===== src/rtl/instr_fetch_if.sv =====
// -----------------------------------------------------------------------------
// instr_fetch_if
//
// Bundles the signals around the instruction fetch unit:
//   - the instruction-memory request/acknowledge channel
//   - the decoded-instruction channel toward the control unit / datapath
//   - the redirect (taken branch / jump) input
//
// Modports:
//   master : the fetch unit itself (drives imem request and decoded fields)
//   slave  : the surroundings (memory, control unit, branch resolution)
//
// Parameter:
//   ADDR_W : width of program counter and instruction-memory address
// -----------------------------------------------------------------------------
interface instr_fetch_if #(
    parameter int ADDR_W = 32
) ();

    // Instruction memory channel
    logic              imem_req;
    logic [ADDR_W-1:0] imem_addr;
    logic              imem_ack;
    logic [31:0]       imem_rdata;

    // Decoded instruction channel
    logic              dec_valid;
    logic              dec_ready;
    logic [6:0]        opcode;
    logic [2:0]        funct3;
    logic [6:0]        funct7;
    logic [4:0]        rd;
    logic [4:0]        rs1;
    logic [4:0]        rs2;
    logic [31:0]       instr;
    logic [ADDR_W-1:0] pc_out;
    logic              illegal;

    // Control-flow redirect
    logic              redirect;
    logic [ADDR_W-1:0] redirect_pc;

    modport master (
        output imem_req,
        output imem_addr,
        input  imem_ack,
        input  imem_rdata,
        output dec_valid,
        input  dec_ready,
        output opcode,
        output funct3,
        output funct7,
        output rd,
        output rs1,
        output rs2,
        output instr,
        output pc_out,
        output illegal,
        input  redirect,
        input  redirect_pc
    );

    modport slave (
        input  imem_req,
        input  imem_addr,
        output imem_ack,
        output imem_rdata,
        input  dec_valid,
        output dec_ready,
        input  opcode,
        input  funct3,
        input  funct7,
        input  rd,
        input  rs1,
        input  rs2,
        input  instr,
        input  pc_out,
        input  illegal,
        output redirect,
        output redirect_pc
    );

endinterface : instr_fetch_if


===== src/rtl/instr_fetch.sv =====
// -----------------------------------------------------------------------------
// instr_fetch
//
// Single-outstanding-request instruction fetch unit. Fetches one 32-bit word
// at a time from instruction memory, holds it and presents its decoded fields
// to the control unit until accepted, then advances the PC by 4. A redirect
// replaces the PC; any word that is in flight or being held at that moment is
// discarded.
//
// Parameters:
//   ADDR_W   : width of PC / memory address
//   RESET_PC : first fetch address after reset
//
// Ports:
//   clk : single clock, all state on the rising edge
//   rst : synchronous, active-high reset
//   bus : instr_fetch_if.master
//         imem_req/imem_addr/imem_ack/imem_rdata   memory request channel
//         dec_valid/dec_ready                      decode handshake
//         opcode/funct3/funct7/rd/rs1/rs2/instr    slices of the held word
//         pc_out                                   address of the held word
//         illegal                                  held word is not a 32-bit
//                                                  encoding (instr[1:0]!=11)
//         redirect/redirect_pc                     taken branch / jump
// -----------------------------------------------------------------------------
module instr_fetch #(
    parameter int                ADDR_W   = 32,
    parameter logic [ADDR_W-1:0] RESET_PC = {ADDR_W{1'b0}}
) (
    input  logic           clk,
    input  logic           rst,
    instr_fetch_if.master  bus
);

    // FETCH : request outstanding at pc_r
    // ISSUE : word held, presented to the control unit
    // FLUSH : request outstanding at flush_addr_r, its data will be dropped
    typedef enum logic [1:0] {
        ST_FETCH = 2'b00,
        ST_ISSUE = 2'b01,
        ST_FLUSH = 2'b10
    } state_t;

    localparam logic [31:0]       NOP_INSTR = 32'h0000_0013;
    localparam logic [ADDR_W-1:0] PC_STEP   = ADDR_W'(32'd4);
    localparam logic [ADDR_W-1:0] WORD_MASK = ADDR_W'(32'd3);

    // Clears the byte-offset bits so every fetch address is word aligned.
    function automatic logic [ADDR_W-1:0] word_align(input logic [ADDR_W-1:0] addr);
        return addr & ~WORD_MASK;
    endfunction

    // A 32-bit encoding always carries 2'b11 in its two lowest bits.
    function automatic logic is_illegal(input logic [31:0] word);
        return (word[1:0] != 2'b11);
    endfunction

    state_t            state_r;
    state_t            state_s;
    logic [ADDR_W-1:0] pc_r;          // next address to fetch / address of held word
    logic [ADDR_W-1:0] pc_s;
    logic [ADDR_W-1:0] flush_addr_r;  // address of the abandoned request
    logic [ADDR_W-1:0] flush_addr_s;
    logic [31:0]       instr_r;
    logic [31:0]       instr_s;
    logic [ADDR_W-1:0] pc_out_r;
    logic [ADDR_W-1:0] pc_out_s;

    // State and datapath registers with synchronous reset.
    always_ff @(posedge clk) begin
        if (rst) begin
            state_r      <= ST_FETCH;
            pc_r         <= RESET_PC;
            flush_addr_r <= RESET_PC;
            instr_r      <= NOP_INSTR;
            pc_out_r     <= RESET_PC;
        end else begin
            state_r      <= state_s;
            pc_r         <= pc_s;
            flush_addr_r <= flush_addr_s;
            instr_r      <= instr_s;
            pc_out_r     <= pc_out_s;
        end
    end

    // Next-state and next-datapath logic; redirect outranks ack / dec_ready.
    always_comb begin
        state_s      = state_r;
        pc_s         = pc_r;
        flush_addr_s = flush_addr_r;
        instr_s      = instr_r;
        pc_out_s     = pc_out_r;

        case (state_r)
            ST_FETCH: begin
                if (bus.redirect) begin
                    pc_s = word_align(bus.redirect_pc);
                    if (bus.imem_ack) begin
                        // Response arrives together with redirect: drop it
                        // and start the new fetch straight away.
                        state_s = ST_FETCH;
                    end else begin
                        // The request must stay on the bus at its old address
                        // until memory answers it.
                        flush_addr_s = pc_r;
                        state_s      = ST_FLUSH;
                    end
                end else if (bus.imem_ack) begin
                    instr_s  = bus.imem_rdata;
                    pc_out_s = pc_r;
                    state_s  = ST_ISSUE;
                end else begin
                    state_s = ST_FETCH;
                end
            end

            ST_ISSUE: begin
                if (bus.redirect) begin
                    // Held word is discarded even if accepted this cycle.
                    pc_s    = word_align(bus.redirect_pc);
                    state_s = ST_FETCH;
                end else if (bus.dec_ready) begin
                    pc_s    = pc_r + PC_STEP;
                    state_s = ST_FETCH;
                end else begin
                    state_s = ST_ISSUE;
                end
            end

            ST_FLUSH: begin
                if (bus.redirect) begin
                    pc_s = word_align(bus.redirect_pc);
                end else begin
                    pc_s = pc_r;
                end
                if (bus.imem_ack) begin
                    state_s = ST_FETCH;
                end else begin
                    state_s = ST_FLUSH;
                end
            end

            default: begin
                state_s = ST_FETCH;
            end
        endcase
    end

    // The request is masked during reset so it drops in the reset cycle and
    // is already up in the first cycle after reset releases.
    assign bus.imem_req  = ((state_r == ST_FETCH) || (state_r == ST_FLUSH)) && !rst;
    assign bus.imem_addr = (state_r == ST_FLUSH) ? flush_addr_r : pc_r;

    assign bus.dec_valid = (state_r == ST_ISSUE);

    // Decoded fields are slices of the held register only; imem_rdata never
    // reaches these outputs combinationally.
    assign bus.instr   = instr_r;
    assign bus.opcode  = instr_r[6:0];
    assign bus.rd      = instr_r[11:7];
    assign bus.funct3  = instr_r[14:12];
    assign bus.rs1     = instr_r[19:15];
    assign bus.rs2     = instr_r[24:20];
    assign bus.funct7  = instr_r[31:25];
    assign bus.pc_out  = pc_out_r;
    assign bus.illegal = is_illegal(instr_r);

endmodule : instr_fetch


===== src/flat_wrapper.sv =====
// flat-port wrapper written by rule: the top's interface ports become plain ports
module instr_fetch_flat 
#(
    parameter int                ADDR_W   = 32,
    parameter logic [ADDR_W-1:0] RESET_PC = {ADDR_W{1'b0}}
)
  (clk, rst, bus_imem_req, bus_imem_addr, bus_imem_ack, bus_imem_rdata, bus_dec_valid, bus_dec_ready, bus_opcode, bus_funct3, bus_funct7, bus_rd, bus_rs1, bus_rs2, bus_instr, bus_pc_out, bus_illegal, bus_redirect, bus_redirect_pc);
  instr_fetch_if #(.ADDR_W(ADDR_W)) bus_i ();
  input  logic clk;
  input  logic rst;
  output wire logic [$bits(bus_i.imem_req)-1:0] bus_imem_req;
  output wire logic [$bits(bus_i.imem_addr)-1:0] bus_imem_addr;
  input wire logic [$bits(bus_i.imem_ack)-1:0] bus_imem_ack;
  input wire logic [$bits(bus_i.imem_rdata)-1:0] bus_imem_rdata;
  output wire logic [$bits(bus_i.dec_valid)-1:0] bus_dec_valid;
  input wire logic [$bits(bus_i.dec_ready)-1:0] bus_dec_ready;
  output wire logic [$bits(bus_i.opcode)-1:0] bus_opcode;
  output wire logic [$bits(bus_i.funct3)-1:0] bus_funct3;
  output wire logic [$bits(bus_i.funct7)-1:0] bus_funct7;
  output wire logic [$bits(bus_i.rd)-1:0] bus_rd;
  output wire logic [$bits(bus_i.rs1)-1:0] bus_rs1;
  output wire logic [$bits(bus_i.rs2)-1:0] bus_rs2;
  output wire logic [$bits(bus_i.instr)-1:0] bus_instr;
  output wire logic [$bits(bus_i.pc_out)-1:0] bus_pc_out;
  output wire logic [$bits(bus_i.illegal)-1:0] bus_illegal;
  input wire logic [$bits(bus_i.redirect)-1:0] bus_redirect;
  input wire logic [$bits(bus_i.redirect_pc)-1:0] bus_redirect_pc;
  assign bus_imem_req = bus_i.imem_req;
  assign bus_imem_addr = bus_i.imem_addr;
  assign bus_i.imem_ack = bus_imem_ack;
  assign bus_i.imem_rdata = bus_imem_rdata;
  assign bus_dec_valid = bus_i.dec_valid;
  assign bus_i.dec_ready = bus_dec_ready;
  assign bus_opcode = bus_i.opcode;
  assign bus_funct3 = bus_i.funct3;
  assign bus_funct7 = bus_i.funct7;
  assign bus_rd = bus_i.rd;
  assign bus_rs1 = bus_i.rs1;
  assign bus_rs2 = bus_i.rs2;
  assign bus_instr = bus_i.instr;
  assign bus_pc_out = bus_i.pc_out;
  assign bus_illegal = bus_i.illegal;
  assign bus_i.redirect = bus_redirect;
  assign bus_i.redirect_pc = bus_redirect_pc;
  instr_fetch #(.ADDR_W(ADDR_W), .RESET_PC(RESET_PC)) u_core (.clk(clk), .rst(rst), .bus(bus_i));
endmodule

===== config.mk =====
export PLATFORM = ihp-sg13g2
export DESIGN_NAME = instr_fetch_flat
export DESIGN_NICKNAME = d
export VERILOG_FILES = /design/src/rtl/instr_fetch_if.sv /design/src/rtl/instr_fetch.sv /design/src/flat_wrapper.sv
export SDC_FILE = /design/constraint.sdc
export NUM_CORES = 1
export LEC_CHECK = 0
export ABC_AREA = 1
export ABC_CLOCK_PERIOD_IN_PS = 2800
export BUFFER_PORTS_ARGS = -buffer_cell sg13g2_buf_2
export CORE_ASPECT_RATIO = 1.25
export CORE_MARGIN = 25
export CORE_UTILIZATION = 30
export CTS_CLUSTER_DIAMETER = 80
export DETAILED_ROUTE_END_ITERATION = 16
export PLACE_DENSITY = 0.52
export SYNTH_ARGS = -nofsm -noshare
export SYNTH_HDL_FRONTEND = slang
export SYNTH_SLANG_ARGS = --single-unit

===== constraint.sdc =====
create_clock -name clk -period 2.8 [get_ports clk]
set_input_delay 0.14 -clock clk [delete_from_list [all_inputs] [get_ports clk]]
set_output_delay 0.14 -clock clk [all_outputs]
set_load 0.1 [all_outputs]

==> impl_metrics.tcl, run 1 <==
set metrics [dict create \
    grt_pass1_wl_um 44000 \
    drtAntennaViolNets 0 \
    place_hpwl_um 22900 \
    grt_busiest_layer "Metal2" \
    rows 57 \
    fp.dieH_um 268 \
    taps 0 \
    gp_congestion 0.584 \
    vdd_drop_max_mv 6.67 \
    setup-tns-final_ps 0 \
    multi_input_area_um2 4010 \
    syn_to_final_growth_pct 41.0 \
    yosys_warnings 1 \
    fin_nets 1223 \
    fmax_ghz 0.405 \
    numCtsBuffers 49 \
    regToRegSetupSlack_ps 330 \
    antennaDiodeCount 0 \
    skew_ps 6.40 \
    seqPwrFrac_pct 44.2 \
    drv_fanout 1 \
    worst_slack_ps 330 \
    status "finished with violations" \
    whs_endpoint "u_core.pc_r[28]$_SDFFE_PP0P_" \
    die_area_um2 60100 \
    grtUsagemetal4_pct 0 \
    place_ws_ps 213 \
    insertion_delay_ps 370 \
    grt_overflow 0 \
    timing.final.hold_violations 0 \
    ys_ff_latch 124 \
    hold_class "input pin to flip-flop" \
    syn_area_um2 11400 \
    register_area_um2 6070 \
    r2r_end "u_core.pc_r[27]$_SDFFE_PP0P_" \
    metal3_usage_pct 11.3 \
    min_period_ps 2470 \
    ys_seq_area_share_pct 53.3 \
    grt_use_metal2_pct 14.8 \
    drv_cap 0 \
    top_level_ports 200 \
    leakage_nw 1420 \
    syn_avg_cell_area_um2 14.9 \
    cts_tree "done" \
    hold_path.startpoint "bus_redirect_pc[28]" \
    holdWs_ps 26.4 \
    internal_power_w 0.00444 \
    nFillCells 2367 \
    htree_levels 5 \
    finalSetupViolCount 0 \
    start_kind "flip-flop" \
    drive_above_1_share_pct 22.0 \
    first_pass_iters 4 \
    maxSlewViolCount 0 \
    grt_pass1_vias 6223 \
    grt_usage_pct 6.46 \
    relSlewSlack_pct 81.4 \
    path_clk_slew_ps 20 \
    violations "max-fanout violations" \
    start_util_pct 30.4 \
    cts_sinks 124 \
    endpoint_kind "flip-flop" \
    r2r_start "u_core.pc_r[3]$_SDFFE_PP0P_" \
    max_slew.worst_pin.slew_ps 467 \
    die_x_um 224 \
    antenna_found_initial 0 \
    power_switching_w 0.00144 \
    worst-setup-path-type "flip-flop to flip-flop" \
    p_per_area_nw_per_um2 367 \
    coreArea_um2 37400 \
    p_clk_share_pct 40.5 \
    wl_um 29200 \
    io_buffers 193 \
    worstPathArrival_ps 2710 \
    clockBufferDepth 3 \
    num_vias 5968 \
    combPwrFrac_pct 15.3 \
    hold-path-cell-count 3 \
    worst-r2r-cell-count 15 \
    grt_max_degree 17 \
    critical_path.max_fanout 7 \
    wl_per_cell_um 25.3 \
    critical_path_required_ps 3040 \
    syn_inst 766 \
    vias_per_cell 5.16 \
    drc 0 \
    drt_iter0_markers 195 \
    fin_crit_sh_pct 88.2 \
    rsz0062_at_grt "false" \
    synth.distinct_cells 24 \
    swShare_pct 24.5 \
    root_buffer "buf_8" \
]
critical path, cell delays in order, from the launching register on:
cell      delay (ps)
dfrbpq_1         230
nand2_2          100
nor3_2           120
nand4_1          210
nor3_2           140
nand4_1          190
nor3_2           140
nand4_1          170
nor3_2           190
nand4_1          270
nor3_2           160
buf_8            120
nand2_2           60
xnor2_1          100
o21ai_1           90
a21oi_1           70
cells in the mapped netlist:
cell type,n,share of area [%]
nand4_1,6,0.57
a21oi_1,135,11
nand2_2,3,0.29
nand2_1,73,4.7
nand3_1,5,0.40
tielo,1,0.064
buf_4,2,0.25
o21ai_1,148,12
tiehi,1,0.064
inv_1,104,5.0
nor2_1,16,1.0
dfrbpq_1,124,53
or2_1,1,0.080
buf_1,93,5.9
nand3b_1,1,0.11
nand2b_1,8,0.64
xnor2_1,8,1.0
and2_1,1,0.080
nor3_2,5,0.72
a221oi_1,7,0.89
a21o_1,16,1.8
nor2b_1,2,0.16
inv_2,3,0.19
nor3_1,3,0.24
metal layers:
metal   up-vias  wire, um
Metal1     3245         -
Metal2     2684     14700
Metal3       39     14300
Metal4        0       191
Metal5        -         0
cells by family (layout without fill, tap and decap cells):
| group | count (synthesis) | in the layout | share of synthesized area (%) |
|---|---|---|---|
| AOI/OAI and AO/OA | 306 | 306 | 25.2 |
| and+or+nand+nor | 124 | 124 | 8.95 |
| buffers and inverters | 202 | 466 | 11.3 |
| DFF | 124 | 124 | 53.3 |
| other | 2 | 128 | 0.127 |
| xor gates and xnor gates | 8 | 8 | 1.02 |
layout by cell type (no fill, tap or decap):
master and n:
nand3b_1 1, tielo 4, nor3_2 5, and2_1 1, nor2b_1 2, inv_2 3
nand2_1 73, nand2_2 3, buf_2 193, nand3_1 5, a21oi_1 135, o21ai_1 148
buf_16 16, a21o_1 16, nand2b_1 8, tiehi 124, nand4_1 6, dfrbpq_1 124
or2_1 1, inv_1 108, nor3_1 3, a221oi_1 7, buf_1 74, buf_8 34
dlygate4sd3_1 38, nor2_1 16, xnor2_1 8
flip-flops by register name, indices dropped and copies added (netlist names):
register and flops:
u_core.bus.instr 32, u_core.bus.pc_out 30, u_core.flush_addr_r 30, u_core.pc_r 30
u_core.state_r 2
timing repair:
action,4_1_cts,5_1_grt
setup buffers,0,1
hold buffers,38,0
endpoints found under the setup margin,0,6
hold endpoints to repair,37,0
resized for setup,0,0
power by group through the flow:
stage | Sequential, W | Clock (W) | Combinational [W]
floorplan | 0.00280 | 0 | 0.000480
global placement | 0.00262 | 0 | 0.000875
detailed placement | 0.00262 | 0 | 0.000874
CTS | 0.00260 | 0.00242 | 0.000909
global route | 0.00261 | 0.00252 | 0.000965
finish | 0.00260 | 0.00238 | 0.000903
layout make-up:
type / instances / area share, %
flip-flops and latches: 124 / 37.8
inverters: 107 / 3.66
repair buffers: 306 / 18.3
clock buffers: 49 / 9.37
multi-input cells: 438 / 25.0
clock inverters: 4 / 0.136
tie cells: 128 / 5.79
worst max path at each step:
stage,start,to,slack (ps),depth (start not counted)
CTS,u_core.pc_r[3]$_SDFFE_PP0P_,u_core.pc_r[30]$_SDFFE_PP0P_,200,14
detailed placement,u_core.pc_r[3]$_SDFFE_PP0P_,u_core.pc_r[27]$_SDFFE_PP0P_,210,14
global placement,u_core.pc_r[3]$_SDFFE_PP0P_,u_core.pc_r[27]$_SDFFE_PP0P_,270,14
global route,u_core.pc_r[3]$_SDFFE_PP0P_,u_core.pc_r[30]$_SDFFE_PP0P_,20,15
finish,u_core.pc_r[3]$_SDFFE_PP0P_,u_core.pc_r[27]$_SDFFE_PP0P_,330,15
floorplan,u_core.pc_r[3]$_SDFFE_PP0P_,u_core.pc_r[27]$_SDFFE_PP0P_,450,14
per-stage QoR:
| step | instances | area [um^2] | utilization [%] | total power, W |
|---|---|---|---|---|
| 4_1_cts | 1155 | 16000 | 42.8 | 0.00593 |
| 3_5_place_dp | 1064 | 13900 | 37.1 | 0.00349 |
| 6_report | 1156 | 16100 | 42.9 | 0.00589 |
| 2_1_floorplan | 892 | 12300 | - | 0.00328 |
| 5_1_grt | 1156 | 16100 | 42.9 | 0.00609 |
| 3_3_place_gp | 1064 | 13900 | 37.1 | 0.00349 |
No activity file was read; power rests on OpenSTA's default activity.
==> run 2: changes to the inputs <==
--- a/config.mk
+++ b/config.mk
@@ -9,11 +9,10 @@
 export ABC_CLOCK_PERIOD_IN_PS = 2800
 export BUFFER_PORTS_ARGS = -buffer_cell sg13g2_buf_2
 export CORE_ASPECT_RATIO = 1.25
-export CORE_MARGIN = 25
-export CORE_UTILIZATION = 30
+export CORE_UTILIZATION = 40
 export CTS_CLUSTER_DIAMETER = 80
 export DETAILED_ROUTE_END_ITERATION = 16
-export PLACE_DENSITY = 0.52
+export PLACE_DENSITY = 0.65
 export SYNTH_ARGS = -nofsm -noshare
 export SYNTH_HDL_FRONTEND = slang
 export SYNTH_SLANG_ARGS = --single-unit
==> run 2 against run 1 <==
  * The flow still finishes with violations (max-fanout violations)
  * Final cell count is 0.17% higher
  * Sequential power hardly changed
  * Largest power group unchanged
  * First-iteration DRC count is 29% higher
  * Critical path depth is 1 higher
  * Count of clock-buffer cells in the layout stayed put
  * Die area is 31% lower
  * Global-route usage is 2.0 points higher
  * Sequential share of layout area is 0.064 points lower
  * Largest cell class unchanged
==> impl_metrics.tcl, run 2 (synthesized netlist as in run 1, its figures left out) <==
set metrics [dict create \
    place_hpwl_um 20100 \
    finalSetupViolCount 0 \
    worst-setup-path-type "flip-flop to flip-flop" \
    grt_use_metal2_pct 20.4 \
    register_area_um2 6070 \
    num_vias 5979 \
    p_per_area_nw_per_um2 365 \
    wl_um 26800 \
    syn_to_final_growth_pct 41.2 \
    worstSetupStartpoint "u_core.pc_r[3]$_SDFFE_PP0P_" \
    htree_levels 5 \
    utilization_pct 57.8 \
    die_x_um 186 \
    vias_per_cell 5.16 \
    relSlewSlack_pct 86.1 \
    io_buffers 193 \
    vdd_drop_max_mv 5.24 \
    rows 49 \
    crit_family "simple AND/OR/NAND/NOR gates" \
    first_pass_iters 4 \
    setup-tns-final_ps 0 \
    top_level_ports 200 \
    worst-r2r-cell-count 16 \
    path_clk_slew_ps 20 \
    antennaDiodeCount 0 \
    drc 0 \
    die_area_um2 41600 \
    drv_fanout 1 \
    insertion_delay_ps 370 \
    maxSlewViolCount 0 \
    coreArea_um2 27800 \
    min_period_ps 2510 \
    grt_busiest_layer "Metal2" \
    nFillCells 1518 \
    grt_max_degree 17 \
    antenna_found_initial 0 \
    cts_tree "done" \
    cts_sinks 124 \
    post-place-cells 1063 \
    drive_above_1_share_pct 22.1 \
    cpMostUsedCell "nor3_2" \
    rsz0062_at_grt "false" \
    skew_ps 7.24 \
    worstPathArrival_ps 2740 \
    root_buffer "buf_8" \
    cp_num_cells 16 \
    max_slew.worst_pin.slew_ps 348 \
    cp_slowest_stage_delay_ps 250 \
    r2r_start "u_core.pc_r[3]$_SDFFE_PP0P_" \
    clockBufferDepth 3 \
    critPathBufInv 2 \
    leakage_nw 844 \
    hold_class "input pin to flip-flop" \
    grtUsagemetal4_pct 0 \
    grt_usage_pct 8.47 \
    drt_iter0_markers 252 \
    violations "max-fanout violations" \
    fin_crit_sh_pct 89.5 \
    taps 0 \
    drv_cap 0 \
    path_cells "nand2_2 > nor3_2 > nand4_1 > buf_2 > nor3_2 > nand4_1 > nor3_2 > nand4_1 > nor3_2 > nand4_1 > nor3_2 > buf_8 > nand2_2 > xnor2_1 > o21ai_1 > a21oi_1" \
    crit_slowest_cell "nand4_1" \
    start_kind "flip-flop" \
    critical_path.max_fanout 7 \
    largest_reg_flops 32 \
    multi_input_area_um2 4010 \
    wl_per_cell_um 23.2 \
    post_layout_nonfiller_instances 1158 \
    crit_end "u_core.pc_r[30]$_SDFFE_PP0P_" \
    fin_nets 1225 \
    numCtsBuffers 49 \
    layout_commonest_cell "buf_2" \
    endpoint_kind "flip-flop" \
    drtAntennaViolNets 0 \
    grt_overflow 0 \
    post_cts_resized 0 \
    r2r_end "u_core.pc_r[30]$_SDFFE_PP0P_" \
    gp_congestion 0.515 \
    fp.dieH_um 224 \
    start_util_pct 40.9 \
    metal3_usage_pct 14.0 \
    grt_pass1_vias 6087 \
    final_cell_mix "buf_2 (195), o21ai_1 (148), a21oi_1 (135)" \
    timing.final.hold_violations 0 \
    regToRegSetupSlack_ps 290 \
    grt_pass1_wl_um 40600 \
    critical_path_required_ps 3040 \
    fmax_ghz 0.399 \
    status "finished with violations" \
    hold_path.startpoint "bus_dec_ready" \
]
-- run 2: power breakdown --
part           switching, W  internal, W  total (W)
Sequential        0.0000545      0.00255    0.00260
Clock              0.000679      0.00169    0.00237
Combinational      0.000695     0.000204   0.000899
Total               0.00143      0.00445    0.00587
-- run 2: repair_timing --
action                                  4_1_cts  5_1_grt
endpoints found under the setup margin        0        7
setup buffers                                 0        3
hold buffers                                 38        1
hold endpoints to repair                     37        1
-- run 2: per-layer routing --
metal	share of wire [%]	vias to the layer above	wire length, um
Metal3	47	89	12500
Metal2	51	2647	13600
Metal4	2.7	2	712
Metal1	-	3241	-
Metal5	0.075	-	20
-- run 2: worst min path at each step --
stage / to / slack (ps) / cells past startpoint
after floorplan: u_core.state_r[1]$_SDFF_PP0_ / 260 / 2
after detailed placement: u_core.bus.pc_out[22]$_SDFFE_PP0P_ / 280 / 2
after global placement: u_core.flush_addr_r[24]$_SDFFE_PP0P_ / 280 / 2
after global routing: u_core.state_r[0]$_SDFF_PP0_ / 5 / 3
after CTS: u_core.state_r[0]$_SDFF_PP0_ / 3 / 3
final: u_core.state_r[0]$_SDFF_PP0_ / 20 / 3
-- run 2: metrics by stage --
step | hold WS [ps] | instance area (um^2) | total power [W] | setup slack [ps]
final | 17.0 | 16100 | 0.00587 | 293
after global routing | 4.91 | 16100 | 0.00606 | 14.5
after CTS | 3.07 | 16000 | 0.00590 | 141
after detailed placement | 278 | 13900 | 0.00348 | 174
after global placement | 276 | 13900 | 0.00348 | 221
after floorplan | 256 | 12300 | 0.00328 | 446
-- run 2: tightest hold or removal path, stage by stage --
cell and delay (ps):
buf_2 60, nand2b_1 80, a221oi_1 60
-- run 2: final cells by class --
cell class                      count  area share, %
Tie cell                          128           5.78
Timing Repair Buffer              308           18.4
Clock inverter                      4          0.135
Clock buffer                       49           9.35
Sequential cell                   124           37.8
Multi-Input combinational cell    438           24.9
Inverter                          107           3.65
==> run 3: changes to the inputs <==
--- a/config.mk
+++ b/config.mk
@@ -9,10 +9,10 @@
 export ABC_CLOCK_PERIOD_IN_PS = 2800
 export BUFFER_PORTS_ARGS = -buffer_cell sg13g2_buf_2
 export CORE_ASPECT_RATIO = 1.25
-export CORE_UTILIZATION = 40
+export CORE_UTILIZATION = 50
 export CTS_CLUSTER_DIAMETER = 80
 export DETAILED_ROUTE_END_ITERATION = 16
-export PLACE_DENSITY = 0.65
+export PLACE_DENSITY = 0.79
 export SYNTH_ARGS = -nofsm -noshare
 export SYNTH_HDL_FRONTEND = slang
 export SYNTH_SLANG_ARGS = --single-unit
==> run 3 against run 2 <==
  * The flow still finishes with violations (max-fanout violations)
  * Final cell count barely moved
  * Count of clock-buffer cells in the layout did not move
  * Clock skew fell by 1.0 ps
  * Worst hold slack got worse by 4.3 ps
  * Non-clock buffer count fell by 1
  * Worst setup slack got worse by 12 ps
  * Via count rose by 3.4%
  * Register-to-register slack barely moved
  * Critical endpoint unchanged
==> impl_metrics.tcl, run 3 (synthesized netlist as in run 1, its figures left out) <==
set metrics [dict create \
    leakage_nw 515 \
    final_cell_mix "buf_2 (198), o21ai_1 (148), a21oi_1 (135)" \
    crit_slowest_cell "dfrbpq_1" \
    rows 44 \
    post-place-cells 1062 \
    fin_nets 1224 \
    max_slew.worst_pin.slew_ps 503 \
    grt_pass1_wl_um 41900 \
    htree_levels 5 \
    layout_commonest_cell "buf_2" \
    die_area_um2 34600 \
    finalSetupViolCount 0 \
    drv_cap 0 \
    syn_to_final_growth_pct 41.1 \
    antennaDiodeCount 0 \
    drive_above_1_share_pct 22.4 \
    maxSlewViolCount 0 \
    p_clk_share_pct 40.2 \
    root_buffer "buf_8" \
    wl_um 27200 \
    worst-setup-path-type "flip-flop to flip-flop" \
    cpMostUsedCell "nor3_2" \
    holdWs_ps 12.7 \
    timing.final.hold_violations 0 \
    post_layout_nonfiller_instances 1157 \
    path_clk_slew_ps 20 \
    crit_family "simple AND/OR/NAND/NOR gates" \
    start_kind "flip-flop" \
    clockBufferDepth 3 \
    io_buffers 193 \
    status "finished with violations" \
    skew_ps 6.21 \
    wl_per_cell_um 23.5 \
    start_util_pct 50.9 \
    relSlewSlack_pct 79.9 \
    combPwrFrac_pct 15.4 \
    numCtsBuffers 49 \
    coreArea_um2 22400 \
    seqPwrFrac_pct 44.3 \
    internal_power_w 0.00444 \
    setup-tns-final_ps 0 \
    top_level_ports 200 \
    vias_per_cell 5.34 \
    vdd_drop_max_mv 11.9 \
    cp_slowest_stage_delay_ps 230 \
    power_switching_w 0.00143 \
    swShare_pct 24.3 \
    violations "max-fanout violations" \
    num_vias 6183 \
    fmax_ghz 0.397 \
    grt_usage_pct 10.5 \
    worstPathArrival_ps 2750 \
    cts_tree "done" \
    critPathBufInv 3 \
    utilization_pct 71.9 \
    nFillCells 1039 \
    endpoint_kind "flip-flop" \
    p_per_area_nw_per_um2 365 \
    place_hpwl_um 19700 \
    hold_class "input pin to flip-flop" \
    drtAntennaViolNets 0 \
    antenna_found_initial 0 \
    grt_max_degree 17 \
    gp_congestion 0.511 \
    first_pass_iters 5 \
    grt_pass1_vias 6212 \
    path_cells "nand2_2 > nor3_2 > nand4_1 > buf_2 > nor3_2 > nand4_1 > nor3_2 > nand4_1 > nor3_2 > nand4_1 > buf_2 > nor3_2 > buf_8 > nand2_2 > xnor2_1 > o21ai_1 > a21oi_1" \
    grt_overflow 0 \
    fp.dieH_um 204 \
    drc 0 \
    critical_path_required_ps 3030 \
    critical_path.max_fanout 7 \
    drv_fanout 1 \
    postPlaceCellArea_um2 13900 \
    min_period_ps 2520 \
    fin_area_um2 16100 \
    drt_iter0_markers 425 \
    taps 0 \
    insertion_delay_ps 360 \
    die_x_um 170 \
    fin_crit_sh_pct 90.0 \
    cts_sinks 124 \
    rsz0062_at_grt "false" \
    largest_reg_flops 32 \
]
run 3: cell count changes in the layout (fill, tap and decap cells not counted), sizes merged:
cell / delta
dlygate4sd3: -1
run 3: per-stage QoR:
step                setup slack, ps  power [W]
floorplan                       446    0.00328
global placement                245    0.00347
detailed placement             92.3    0.00348
CTS                            44.8    0.00588
global route                   21.3    0.00604
finish                          281    0.00587
run 3: power groups by stage:
stage / Combinational [W] / Clock (W) / Sequential, W
global placement: 0.000854 / 0 / 0.00261
floorplan: 0.000480 / 0 / 0.00280
detailed placement: 0.000859 / 0 / 0.00262
CTS: 0.000897 / 0.00238 / 0.00260
global route: 0.000957 / 0.00247 / 0.00261
finish: 0.000906 / 0.00236 / 0.00260
run 3: what timing repair did:
item,in CTS,in global routing
endpoints found under the hold margin,34,1
setup buffers,0,4
setup endpoints to repair,0,7
gates resized for setup,0,0
hold buffers,37,1
run 3: final timing paths:
kind | startpoint | end | slack (ps) | cells after the start
min | bus_imem_rdata[29] | u_core.bus.instr[29]$_SDFFE_PP0P_ | 10 | 3
max reg2reg | u_core.pc_r[3]$_SDFFE_PP0P_ | u_core.pc_r[30]$_SDFFE_PP0P_ | 280 | 17
min reg2reg | u_core.flush_addr_r[19]$_SDFFE_PP0P_ | u_core.flush_addr_r[19]$_SDFFE_PP0P_ | 280 | 2
max | u_core.pc_r[3]$_SDFFE_PP0P_ | u_core.pc_r[30]$_SDFFE_PP0P_ | 280 | 17
run 3: tightest hold or removal path, stage by stage:
cell and delay [ps]:
buf_2 60, o21ai_1 100, a21oi_1 40
run 3: area by class of cell:
type	count	area, um^2	share of cell area (%)
inverters	107	588	3.66
repair buffers	307	2950	18.3
multi-input cells	438	4010	24.9
clock inverters	4	21.8	0.135
flip-flops and latches	124	6070	37.8
tie cells	128	929	5.78
clock buffers	49	1500	9.36
run 3: routing by layer:
metal	up-vias	track usage (%)	routed length, um
Metal1	3240	-	-
Metal2	2789	25.8	13800
Metal3	151	16.8	12600
Metal4	3	0.155	773
Metal5	-	0	12
